**config.mk**
```make
export PLATFORM = asap7
export DESIGN_NAME = spi_slave_if
export DESIGN_NICKNAME = d
export VERILOG_FILES = /design/src/rtl/spi_pkg.sv /design/src/rtl/spi_tx_shifter.sv /design/src/rtl/spi_slave_if.sv
export SDC_FILE = /design/constraint.sdc
export NUM_CORES = 1
export LEC_CHECK = 0
export BUFFER_PORTS_ARGS = -buffer_cell BUFx4_ASAP7_75t_R
export CORE_MARGIN = 1.2
export CORE_UTILIZATION = 52
export CORNER = TC
export CTS_CLUSTER_SIZE = 16
export DETAILED_ROUTE_END_ITERATION = 8
export GPL_ROUTABILITY_DRIVEN = 0
export PLACE_DENSITY = 0.78
export SKIP_CTS_REPAIR_TIMING = 1
export SYNTH_ARGS = -nofsm -noshare
export SYNTH_HDL_FRONTEND = slang
export SYNTH_SLANG_ARGS = --single-unit
export TNS_END_PERCENT = 1
```
**constraint.sdc**
```tcl
# times in ps, capacitances in fF
create_clock -name clk -period 310 [get_ports clk]
set_input_delay 62 -clock clk [delete_from_list [all_inputs] [get_ports clk]]
set_output_delay 62 -clock clk [all_outputs]
set_load 1 [all_outputs]
```
**src/rtl/spi_pkg.sv**
```systemverilog
// Shared types and constants for the SPI slave front end.
// Frame = {cmd[1:0], payload}; the mode bit preceding it selects the receive state.
package spi_pkg;

  localparam int FRAME_W = 10;

  localparam logic [1:0] CMD_WR_ADDR = 2'b00;
  localparam logic [1:0] CMD_WR_DATA = 2'b01;
  localparam logic [1:0] CMD_RD_ADDR = 2'b10;
  localparam logic [1:0] CMD_RD_DATA = 2'b11;

  typedef enum logic [2:0] {
    IDLE,
    CHK_CMD,
    WRITE,
    READ_ADD,
    READ_DATA
  } spi_state_e;

endpackage

```
**src/rtl/spi_tx_shifter.sv**
```systemverilog
// Parallel-load / serial-out MISO shifter, MSB first; MISO is the register MSB.
// One bit per enabled cycle after load; zeros shift in so MISO rests at 0; no backpressure.
module spi_tx_shifter #(
  parameter int W = 8
) (
  input  logic         clk,
  input  logic         rst,
  input  logic         clr,
  input  logic         load,
  input  logic         shift_en,
  input  logic [W-1:0] din,
  output logic         dout,
  output logic         done
);

  logic [W-1:0] sr_q, sr_d;
  logic [3:0]   cnt_q, cnt_d;

  always_comb begin
    sr_d  = sr_q;
    cnt_d = cnt_q;
    if (clr) begin
      sr_d  = '0;
      cnt_d = '0;
    end else if (load) begin
      sr_d  = din;
      cnt_d = 4'(W);
    end else if (shift_en && (cnt_q != 4'd0)) begin
      sr_d  = {sr_q[W-2:0], 1'b0};
      cnt_d = cnt_q - 4'd1;
    end
  end

  always_ff @(posedge clk) begin
    if (rst) begin
      sr_q  <= '0;
      cnt_q <= '0;
    end else begin
      sr_q  <= sr_d;
      cnt_q <= cnt_d;
    end
  end

  assign dout = sr_q[W-1];
  assign done = (cnt_q == 4'd0);

endmodule

```
**src/rtl/spi_slave_if.sv**
```systemverilog
// SPI slave: mode bit + 10-bit frame deserialiser with a one-cycle rx_valid, and a
// read-data responder that serialises the RAM byte on MISO; SS_n high aborts any frame.
module spi_slave_if
  import spi_pkg::*;
#(
  parameter int ADDR_SIZE = FRAME_W - 2
) (
  input  logic                 clk,
  input  logic                 rst,
  input  logic                 SS_n,
  input  logic                 MOSI,
  output logic                 MISO,
  output logic [ADDR_SIZE+1:0] rx_data,
  output logic                 rx_valid,
  input  logic [ADDR_SIZE-1:0] tx_data,
  input  logic                 tx_valid
);

  localparam int         FW        = ADDR_SIZE + 2;
  localparam logic [3:0] FRAME_LEN = 4'(FW);
  localparam logic [3:0] LAST_BIT  = 4'(FW - 1);

  spi_state_e      state_q, state_d;
  logic [3:0]      bit_cnt_q, bit_cnt_d;
  logic [FW-2:0]   shift_q, shift_d;
  logic [FW-1:0]   rx_data_q, rx_data_d;
  logic            rx_valid_q, rx_valid_d;
  logic            rd_addr_seen_q, rd_addr_seen_d;
  logic            tx_wait_q, tx_wait_d;

  logic            tx_clr, tx_load, tx_shift, tx_done;

  always_comb begin
    state_d        = state_q;
    bit_cnt_d      = bit_cnt_q;
    shift_d        = shift_q;
    rx_data_d      = rx_data_q;
    rx_valid_d     = 1'b0;
    rd_addr_seen_d = rd_addr_seen_q;
    tx_wait_d      = tx_wait_q;
    tx_clr         = 1'b0;
    tx_load        = 1'b0;
    tx_shift       = 1'b0;

    case (state_q)
      IDLE: begin
        if (!SS_n) state_d = CHK_CMD;
      end
      CHK_CMD: begin
        if (!MOSI)               state_d = WRITE;
        else if (rd_addr_seen_q) state_d = READ_DATA;
        else                     state_d = READ_ADD;
      end
      WRITE, READ_ADD, READ_DATA: begin
        // Once the counter reaches FRAME_LEN the rest of the frame is ignored.
        if (bit_cnt_q < FRAME_LEN) begin
          shift_d   = {shift_q[FW-3:0], MOSI};
          bit_cnt_d = bit_cnt_q + 4'd1;
          if (bit_cnt_q == LAST_BIT) begin
            rx_data_d  = {shift_q, MOSI};
            rx_valid_d = 1'b1;
            if (state_q == READ_ADD)  rd_addr_seen_d = 1'b1;
            if (state_q == READ_DATA) rd_addr_seen_d = 1'b0;
          end
        end
        // The wait for tx_valid opens only after our own rx_valid, so a level
        // still held from an older read cannot be mistaken for the answer.
        if (state_q == READ_DATA) begin
          if (rx_valid_q) begin
            tx_wait_d = 1'b1;
          end else if (tx_wait_q && tx_valid) begin
            tx_load   = 1'b1;
            tx_wait_d = 1'b0;
          end
          tx_shift = !tx_done;
        end
      end
      default: state_d = IDLE;
    endcase

    if (SS_n && (state_q != IDLE)) begin
      state_d        = IDLE;
      bit_cnt_d      = '0;
      shift_d        = '0;
      rx_data_d      = rx_data_q;
      rx_valid_d     = 1'b0;
      rd_addr_seen_d = rd_addr_seen_q;
      tx_wait_d      = 1'b0;
      tx_clr         = 1'b1;
    end
  end

  always_ff @(posedge clk) begin
    if (rst) begin
      state_q        <= IDLE;
      bit_cnt_q      <= '0;
      shift_q        <= '0;
      rx_data_q      <= '0;
      rx_valid_q     <= 1'b0;
      rd_addr_seen_q <= 1'b0;
      tx_wait_q      <= 1'b0;
    end else begin
      state_q        <= state_d;
      bit_cnt_q      <= bit_cnt_d;
      shift_q        <= shift_d;
      rx_data_q      <= rx_data_d;
      rx_valid_q     <= rx_valid_d;
      rd_addr_seen_q <= rd_addr_seen_d;
      tx_wait_q      <= tx_wait_d;
    end
  end

  spi_tx_shifter #(.W(ADDR_SIZE)) u_tx_shifter (
    .clk      (clk),
    .rst      (rst),
    .clr      (tx_clr),
    .load     (tx_load),
    .shift_en (tx_shift),
    .din      (tx_data),
    .dout     (MISO),
    .done     (tx_done)
  );

  assign rx_data  = rx_data_q;
  assign rx_valid = rx_valid_q;

endmodule

```
---- Word level (Yosys, flattened, before mapping) ----
Cells that the tools add are included.
word-level totals
  flip-flop bits (word level) ............. 41
  bits in latches ......................... 0
  bits in writable memories ............... 0
  bits in read-only memories .............. 0
  input port bits ......................... 13
  output and inout bits ................... 12
  word-level logic and storage cells ...... 63
  memories kept ........................... 0
operators by class
  add/subtract/negate cells ............... 2
  multipliers ............................. 0
  divide/modulo/power cells ............... 0
  magnitude comparators ................... 1
  eq/ne operators ......................... 6
  shift operators ......................... 0
  mux-type cells .......................... 20
  bitwise operators ....................... 3
  reduce and logical (&&, ||, !) cells .... 21
operator list
  cell                                              number
  two-way mux 8 bit                                 2
  two-way mux 1 bit                                 12
  two-way mux 3 bit                                 3
  one-hot mux 3 bit (3 select lines)                1
  two-way mux 4 bit                                 2
  == test 3 x 2 -> 1 bit, second input constant     2
  nonzero test 2 bit                                3
  OR reduction 3 bit                                2
  AND reduction 5 bit                               1
  adder 4 x 1 -> 4 bit, second input constant       1
  == test 4 bit, second input constant              1
  logical NOT 4 bit                                 1
  < comparator 4 bit, second input constant         1
  AND reduction 2 bit                               2
  AND reduction 4 bit                               1
  nonzero test 4 bit                                1
  OR reduction 2 bit                                2
  OR reduction 4 bit                                1
  subtractor 4 x 1 -> 4 bit, second input constant  1
  == test 3 x 1 -> 1 bit, second input constant     1
  == test 3 bit, second input constant              1
  logical AND 1 bit                                 3
  logical NOT 3 bit                                 1
  NOT 1 bit                                         3
  4 further kinds                                   4

---- Logic depth before layout (Yosys ltp) ----
Gate-level depths: netlist (run 1).
  depth in word-level cells ............... 7
  gate-level depth with buffers ........... 7

---- Modules after synthesis ----
A second synthesis (run 1) with hierarchy kept.
unflattened totals
  cell total of the unflattened synthesis .. 216
  area, all modules ....................... 28.110 sq um
by module, submodules not included
  module          instances  cells each  area an instance (sq um)  sequential area each (sq um)
  spi_slave_if    1          144         18.560                    8.456
  spi_tx_shifter  1          72          9.550                     3.499

---- Worst setup path after synthesis (run 1) ----
No wires, ideal clock.
  kind .................................... flip-flop to flip-flop
  start point ............................. register state_q[0]
  end point ............................... register bit_cnt_q[0]
  arrival time ............................ 231.8 ps
  required time ........................... 292.6 ps
  setup slack ............................. 60.8 ps
  cell stages (with the launch flop) ...... 7
  buffers on the path ..................... 1
  cells stage by stage .................... DFFHQNx1 > NAND2x2 > OR2x2 > AO21x1 > BUFx3 > XOR2x1 > AND2x2
on the way
  longest elaborated chain between the ends .. 3
  elaborated cells on any way between the ends .. 8
  classes of those cells .................. eq/ne (3); reduce/logical (5)
RTL lines
  item                                                                 line                                    RTL
  from (decl)                                                          spi_slave_if.sv:23                      spi_state_e state_q, state_d;
  from (signal assigned)                                               spi_slave_if.sv:103                     state_q <= state_d;
  == test 3 x 2 -> 1 bit, or another cell as far along                 spi_slave_if.sv:45                      case (state_q)
  OR reduction 3 bit or logical AND 1 bit (tied branches)              spi_slave_if.sv:45, spi_slave_if.sv:81
  AND reduction 2 bit (no line) or OR reduction 2 bit (tied branches)  n/a
  to (signal assigned)                                                 spi_slave_if.sv:104                     bit_cnt_q <= bit_cnt_d;
  to (decl)                                                            spi_slave_if.sv:24                      logic [3:0] bit_cnt_q, bit_cnt_d;
Parallel ways exist; a longest one is shown, timed or not.
A chain may end at the register's enable or synchronous reset.

---- Worst setup path in the final report (run 1) ----
  start point ............................. register state_q[0]
  end point ............................... register shift_q[7]
on the way
  longest elaborated chain between the ends .. 3
  elaborated cells on any way between the ends .. 8
  classes of those cells .................. eq/ne (3); reduce/logical (5)
RTL lines
  item                                                                 line                                    RTL
  == test 3 x 2 -> 1 bit, or another cell as far along                 spi_slave_if.sv:45
  OR reduction 3 bit or logical AND 1 bit (tied branches)              spi_slave_if.sv:45, spi_slave_if.sv:81
  AND reduction 2 bit (no line) or OR reduction 2 bit (tied branches)  n/a
  to (signal assigned)                                                 spi_slave_if.sv:105                     shift_q <= shift_d;
  to (decl)                                                            spi_slave_if.sv:25                      logic [FW-2:0] shift_q, shift_d;
Parallel ways exist; a longest one is shown, timed or not.

==> flow_summary.json, run 1 <==
{
  "n_antenna_cell": 0,
  "power_frac_clock_pct": 27.2,
  "finalMaxSlewViolations": 0,
  "netlist_instances": 204,
  "grt_use_m4_pct": 2.00,
  "yosysSeqAreaShare_pct": 44.2,
  "hold_viol": 0,
  "synth_ff_type": "DFFHQNx1",
  "post-route-util_pct": 62.0,
  "dr_total_vias": 1732,
  "m3_usage_pct": 10.9,
  "io_buffers": 24,
  "critical_path_class": "flop to flop",
  "ys_seq_elements": 41,
  "ant_nets": 0,
  "post-route-period-util_pct": 91.1,
  "switching_share_pct": 27.0,
  "worst_pin_slew_ps": 133,
  "slew_headroom_pct": 58.4,
  "p_comb_share_pct": 13.0,
  "num_rows": 26,
  "gr-usage-all-layers_pct": 5.97,
  "cap_viol_max_count": 0,
  "cts_buffers": 5,
  "synth.cell_area_um2": 27.0,
  "syn2layout_area_growth_pct": 14.8,
  "netlist_top_cells_count": "DFFHQNx1, INVx1, NAND2x1",
  "clk_path_buf_depth": 2,
  "root_buffer": "BUFx2",
  "path_clk_slew_ps": 40,
  "grtUsagem2_pct": 13.6,
  "grt_busiest_layer": "M2",
  "pwr-share-seq_pct": 59.7,
  "p_int_uw": 209,
  "grt_pass1_wl_um": 711,
  "hp-class": "input port to flop",
  "avgViaCountPerCell": 6.16,
  "syn_avg_cell_area_um2": 0.133,
  "die_y_um": 9.61,
  "finalCriticalPeriod_ps": 283,
  "fmax_ghz": 3.54,
  "yosys_warnings": 1,
  "slowest_stage": "DFFHQNx1",
  "hold_path_startpoint": "rst",
  "cp.arrival_ps": 335,
  "outcome": "completed",
  "drive_above_1_share_pct": 32.3,
  "hpwl_um": 290,
  "firstDrtPassIters": 3,
  "critPathRequiredTime_ps": 362,
  "power_density_nw_per_um2": 9230,
  "cts_tree": "built",
  "drc": 0,
  "floorplan.initialDensity_pct": 54.0,
  "ios": 25,
  "p_switching_uw": 77.3,
  "wire_per_inst_um": 1.46,
  "ys_types": 31,
  "die_w_um": 9.61,
  "drt-initial-drc-count": 41,
  "leakage_nw": 29.5,
  "yosysMostFrequentCell": "DFFHQNx1",
  "synth_top_cell_area_share_pct": 44.2,
  "dp_slack_ps": 36.4,
  "slowest_delay_ps": 79,
  "nNetsFinal": 241,
  "htreeDepth": 2,
  "critPathLaunchType": "flop",
  "clk_latency_ps": 55,
  "irDropWorstVdd_mv": 1.68,
  "synth_fp_nets": 217,
  "grt_setup_unrepaired": "false",
  "final.setup.tns_ps": 0,
  "timing.critical_path.from": "state_q[0]",
  "netlist.top_cell.by_area": "DFFHQNx1",
  "wl_um": 410,
  "worstPathMaxFanout": 18,
  "grt_max_degree": 22,
  "reg2reg_from": "state_q[0]",
  "die_area_um2": 92.3,
  "path_cells": "NAND2x2 > OR2x2 > AO21x1 > BUFx3 > NAND2x1 > OA211x2",
  "fillCellCount": 261,
  "synthArstFlopShare_pct": 0,
  "fin_skew_ps": 6.05,
  "core_area_um2": 50.0,
  "fin_ws_ps": 27.4,
  "cts_sinks": 41,
  "end_kind": "flop",
  "synth.top_cells.by_area": "DFFHQNx1, OA211x2, NAND2x1",
  "grt_overflow": 0,
  "setup_viol": 0,
  "grt_pass1_vias": 1654
}
==> placed cells by master, fill, tap and decap left out, drive strengths merged, types with 2 or more instances in the layout <==
cell type and instances:
DFFHQN 41, INV 40, BUF 34, NAND2 24, OA211 20, AND3 11, AO21 10, NOR2 7
AO22 6, AOI221 6, AND2 5, OA21 4, OR3 4, AOI21 3, AND4 3, OR2 2
OR5 2, OAI21 2, XOR2 2
==> state kept, by name, indices dropped and copies added, names as in the netlist <==
| register | flops |
|---|---|
| rx_data | 10 |
| shift_q | 9 |
| u_tx_shifter.sr_q | 8 |
| bit_cnt_q | 4 |
| u_tx_shifter.cnt_q | 4 |
| state_q | 3 |
| rd_addr_seen_q | 1 |
| rx_valid | 1 |
| tx_wait_q | 1 |
==> final cells by class <==
type / count / area, um2 / area share, %
sequential: 41 / 12.0 / 38.5
clock buffer: 7 / 0.554 / 1.79
clock inverter: 1 / 0.0729 / 0.235
multi-input combinational: 114 / 12.3 / 39.7
tap: 52 / 1.52 / 4.89
inverter: 39 / 1.91 / 6.16
timing repair buffer: 27 / 2.71 / 8.74
==> logic make-up after synthesis <==
family | count (synthesis) | synth area share (%)
flip-flops | 41 | 44.2
XOR/XNOR | 3 | 1.83
buffers and inverters | 49 | 10.2
AO/OA/AOI/OAI | 52 | 23.4
AND/OR/NAND/NOR | 59 | 20.3
==> path summary, 6_finish.rpt <==
check,slack (ps),endpoint,cells after the start
worst min register to register,56,u_tx_shifter.sr_q[6],1
worst min-delay path,18,rd_addr_seen_q,2
worst max-delay path,27,shift_q[7],6
worst max register to register,27,shift_q[7],6
==> routing by layer <==
layer | routed length [um] | share of wire (%)
M7 | 0 | 0
M6 | 0 | 0
M5 | 20 | 4.9
M4 | 31 | 7.6
M3 | 190 | 46
M2 | 167 | 41
==> stage by stage <==
step	instance area, um2	power, mW	hold slack (ps)	std cells
after floorplan	27.0	0.209	53.6	204
after global placement	30.4	0.215	56.4	273
after detailed placement	30.4	0.216	56.4	273
after CTS	31.0	0.287	18.1	281
after global routing	31.0	0.294	15.5	281
final	31.0	0.286	18.5	281
==> critical path: cells and delay by family, from the launching register on <==
family                 cells  cell delay (ps)
AOI/OAI and AO/OA          2               70
buffers and inverters      1               44
DFF                        1               79
and+or+nand+nor            3               81
==> power by group through the flow <==
stage	sequential (mW)	clock (mW)	combinational, mW
2_1_floorplan	0.178	0	0.0308
3_3_place_gp	0.178	0	0.0367
3_5_place_dp	0.178	0	0.0372
4_1_cts	0.171	0.0786	0.0375
5_1_grt	0.172	0.0832	0.0395
6_report	0.171	0.0779	0.0373
Power figures use the tool's default switching activity.
==> inputs of run 2 (changes only) <==
--- a/config.mk
+++ b/config.mk
@@ -6,7 +6,7 @@
 export NUM_CORES = 1
 export LEC_CHECK = 0
 export BUFFER_PORTS_ARGS = -buffer_cell BUFx4_ASAP7_75t_R
-export CORE_MARGIN = 1.2
+export CORE_MARGIN = 3
 export CORE_UTILIZATION = 52
 export CORNER = TC
 export CTS_CLUSTER_SIZE = 16
==> flow_summary.json, run 2 (synthesis results as in run 1) <==
{
  "outcome": "completed",
  "die_area_um2": 174,
  "clk_latency_ps": 54,
  "critical_path_class": "flop to flop",
  "worstPathMaxFanout": 18,
  "hold_viol": 0,
  "floorplan.initialDensity_pct": 55.8,
  "setup_viol": 0,
  "dr_total_vias": 1733,
  "cts_sinks": 41,
  "path_buf_inv": 1,
  "gr-usage-all-layers_pct": 3.22,
  "firstDrtPassIters": 4,
  "wire_per_inst_um": 1.63,
  "worst_pin_slew_ps": 130,
  "drive_above_1_share_pct": 32.3,
  "final_common_cell": "DFFHQNx1",
  "post-route-util_pct": 64.2,
  "grt_pass1_vias": 1605,
  "cp.arrival_ps": 337,
  "n_antenna_cell": 0,
  "ios": 25,
  "reg2reg_depth": 6,
  "grt_pass1_wl_um": 742,
  "hpwl_um": 345,
  "path_cells": "NAND2x2 > OR2x2 > AO21x1 > BUFx3 > NAND2x1 > OA211x2",
  "syn2layout_area_growth_pct": 15.2,
  "core_area_um2": 48.5,
  "slowest_delay_ps": 79,
  "clk_path_buf_depth": 2,
  "fin_hold_ws_ps": 19.8,
  "grt_overflow": 0,
  "finalCriticalPeriod_ps": 284,
  "cap_viol_max_count": 0,
  "hold_path_startpoint": "rst",
  "cp_top_family": "simple AND/OR/NAND/NOR gates",
  "num_rows": 25,
  "fmax_ghz": 3.52,
  "die_w_um": 13.2,
  "die_y_um": 13.2,
  "drc": 0,
  "path_clk_slew_ps": 36,
  "fin_skew_ps": 4.29,
  "leakage_nw": 29.8,
  "largest_reg_flops": 10,
  "post-route-period-util_pct": 91.6,
  "drt-initial-drc-count": 46,
  "hold_path_end": "rd_addr_seen_q",
  "cts_tree": "built",
  "dp_cells": 271,
  "r2r_end": "shift_q[2]",
  "power_density_nw_per_um2": 9650,
  "grt_max_degree": 22,
  "reg2reg_from": "state_q[0]",
  "fin_cells": 279,
  "finalMaxSlewViolations": 0,
  "root_buffer": "BUFx2",
  "end_kind": "flop",
  "ff2ff_setup_slack_ps": 26,
  "irDropWorstVdd_mv": 2.19,
  "cts_buffers": 5,
  "hold_depth": 2,
  "ant_nets": 0,
  "avgViaCountPerCell": 6.21,
  "fillCellCount": 260,
  "final.setup.tns_ps": 0,
  "nNetsFinal": 241,
  "timing.critical_path.from": "state_q[0]",
  "slowest_stage": "DFFHQNx1",
  "io_buffers": 24,
  "htreeDepth": 2,
  "final_cell_mix": "DFFHQNx1, INVx1, BUFx4, NAND2x1, OA211x2",
  "wl_um": 455,
  "hp-class": "input port to flop",
  "slew_headroom_pct": 59.4,
  "critPathLaunchType": "flop",
  "critPathRequiredTime_ps": 363,
  "grt_setup_unrepaired": "false"
}
-- run 2: stage by stage --
step	total power, mW	setup slack [ps]	instance area (um2)
floorplan	0.209	60.8	27.0
global placement	0.215	41.0	30.3
detailed placement	0.216	33.2	30.3
CTS	0.301	27.9	31.1
global route	0.310	20.9	31.1
finish	0.300	26.0	31.1
-- run 2: per-layer routing --
metal / global-route usage [%] / vias to the layer above / wire length, um
M7: 0 / - / 0
M6: 0 / 0 / 0
M5: 1.57 / 0 / 29
M4: 1.43 / 30 / 31
M3: 5.85 / 80 / 210
M2: 6.91 / 894 / 184
M1: - / 729 / -
-- run 2: worst max path at each step --
stage	endpoint	slack (ps)	cells past startpoint
CTS	shift_q[2]	28	6
floorplan	bit_cnt_q[0]	61	6
finish	shift_q[2]	26	6
global placement	shift_q[6]	41	5
global route	shift_q[2]	21	6
detailed placement	shift_q[2]	33	6
-- run 2: power breakdown --
group / switching, mW / leakage, nW / internal (mW) / total [mW]
combinational: 0.0206 / 19.9 / 0.0170 / 0.0376
clock: 0.0500 / 0.921 / 0.0416 / 0.0916
sequential: 0.00595 / 9.01 / 0.165 / 0.171
total: 0.0766 / 29.8 / 0.224 / 0.300
-- run 2: final cells by class --
class	count	area, um2	area share [%]
Multi-Input combinational cell	114	12.3	39.5
Sequential cell	41	12.0	38.4
Timing Repair Buffer	27	2.71	8.71
Inverter	39	1.91	6.13
Tap cell	50	1.46	4.68
Clock buffer	8	0.802	2.57
==> inputs of run 3 (changes only) <==
--- a/config.mk
+++ b/config.mk
@@ -12,7 +12,9 @@
 export CTS_CLUSTER_SIZE = 16
 export DETAILED_ROUTE_END_ITERATION = 8
 export GPL_ROUTABILITY_DRIVEN = 0
+export GPL_TIMING_DRIVEN = 0
 export PLACE_DENSITY = 0.78
+export RECOVER_POWER = 100
 export SKIP_CTS_REPAIR_TIMING = 1
 export SYNTH_ARGS = -nofsm -noshare
 export SYNTH_HDL_FRONTEND = slang
==> flow_summary.json, run 3 (synthesis results as in run 1) <==
{
  "outcome": "completed",
  "hold_viol": 0,
  "end_kind": "flop",
  "irDropWorstVdd_mv": 2.39,
  "grt_overflow": 0,
  "worst_pin_slew_ps": 65.8,
  "drt-m2-wl_um": 199,
  "grt_pass1_vias": 1626,
  "setup_viol": 0,
  "dp_cells": 278,
  "critPathLaunchType": "flop",
  "wl_m4_um": 25,
  "root_buffer": "BUFx2",
  "dp_slack_ps": 46.0,
  "cts_tree": "built",
  "fin_cells": 286,
  "core_area_um2": 48.5,
  "io_buffers": 24,
  "hpwl_um": 347,
  "avgViaCountPerCell": 6.14,
  "syn2layout_area_growth_pct": 16.8,
  "finalCriticalPeriod_ps": 280,
  "wl_um": 461,
  "largest_reg_flops": 10,
  "power_uw": 301,
  "drc": 0,
  "cts_buffers": 5,
  "worstPathMaxFanout": 10,
  "die_area_um2": 174,
  "final.setup.tns_ps": 0,
  "cp.arrival_ps": 323,
  "critical_path_class": "flop to flop",
  "dr.max_layer_used": "M5",
  "grt_max_degree": 13,
  "drt-initial-drc-count": 90,
  "cap_viol_max_count": 0,
  "slew_headroom_pct": 79.4,
  "drive_above_1_share_pct": 33.5,
  "num_rows": 25,
  "nNetsFinal": 248,
  "htreeDepth": 2,
  "slowest_stage": "DFFHQNx1",
  "post-route-period-util_pct": 90.2,
  "final_common_cell": "DFFHQNx1",
  "firstDrtPassIters": 4,
  "fin_hold_ws_ps": 20.4,
  "wire_per_inst_um": 1.61,
  "grt_pass1_wl_um": 754,
  "cts_sinks": 41,
  "leakage_nw": 30.4,
  "dr_total_vias": 1757,
  "gr-usage-all-layers_pct": 3.28,
  "clk_path_buf_depth": 2,
  "path_clk_slew_ps": 36,
  "slowest_delay_ps": 75,
  "clk_latency_ps": 54,
  "power_density_nw_per_um2": 9540,
  "ant_nets": 0,
  "fin_ws_ps": 30.3,
  "fillCellCount": 242,
  "fmax_ghz": 3.58,
  "die_y_um": 13.2,
  "grt_setup_unrepaired": "false",
  "critPathRequiredTime_ps": 354,
  "hp-class": "input port to flop",
  "finalMaxSlewViolations": 0,
  "floorplan.initialDensity_pct": 55.8,
  "wl_m3_um": 213,
  "final_cell_mix": "DFFHQNx1, INVx1, NAND2x1, BUFx4, OA211x2",
  "die_w_um": 13.2,
  "ios": 25,
  "fin_skew_ps": 4.57,
  "n_antenna_cell": 0,
  "path_cells": "NAND2x1 > OR2x2 > AO21x1 > BUFx3 > XOR2x1 > AND2x2"
}
[run 3: cell types whose count changed in the layout (fill, tap and decap cells not counted), sizes merged]
cell  before  now
BUF       35   42
[run 3: power by group]
group	switching [mW]	internal [mW]	total, mW
clock	0.0499	0.0416	0.0915
sequential	0.00527	0.165	0.170
combinational	0.0212	0.0181	0.0393
total	0.0763	0.225	0.301
[run 3: through the flow]
step	area (um2)	util [%]
global route	31.6	65.1
CTS	31.7	65.5
finish	31.6	65.1
floorplan	27.0	-
global placement	30.9	63.8
detailed placement	30.9	63.8
[run 3: worst paths after layout]
check                                     startpoint              endpoint  slack [ps]  cells past startpoint
worst min-delay path                             rst        rd_addr_seen_q          20                      2
worst max register to register            state_q[0]          bit_cnt_q[0]          30                      6
worst min register to register  u_tx_shifter.sr_q[6]  u_tx_shifter.sr_q[6]          55                      1
worst max-delay path                      state_q[0]          bit_cnt_q[0]          30                      6
[run 3: metal layers]
metal,track usage (%),vias up
M2,7.20,933
M1,-,743
M6,0,0
M5,1.18,0
M3,6.13,50
M4,1.39,31
M7,0,-
[run 3: critical path, delay by kind of cell (launching register included)]
kind	cells	cell delay, ps
AND/OR/NAND/NOR	3	107
buffers and inverters	1	35
AO/OA/AOI/OAI	1	25
XOR/XNOR	1	27
flip-flops	1	75
[run 3: final cells by class]
| cell class | count | area, um2 | area share [%] |
|---|---|---|---|
| repair buffers | 24 | 2.45 | 7.76 |
| well taps | 50 | 1.46 | 4.62 |
| multi-input cells | 114 | 12.2 | 38.8 |
| flip-flops and latches | 41 | 12.0 | 37.9 |
| inverters | 39 | 1.90 | 6.00 |
| clock buffers | 8 | 0.802 | 2.54 |
| plain buffers | 10 | 0.758 | 2.40 |
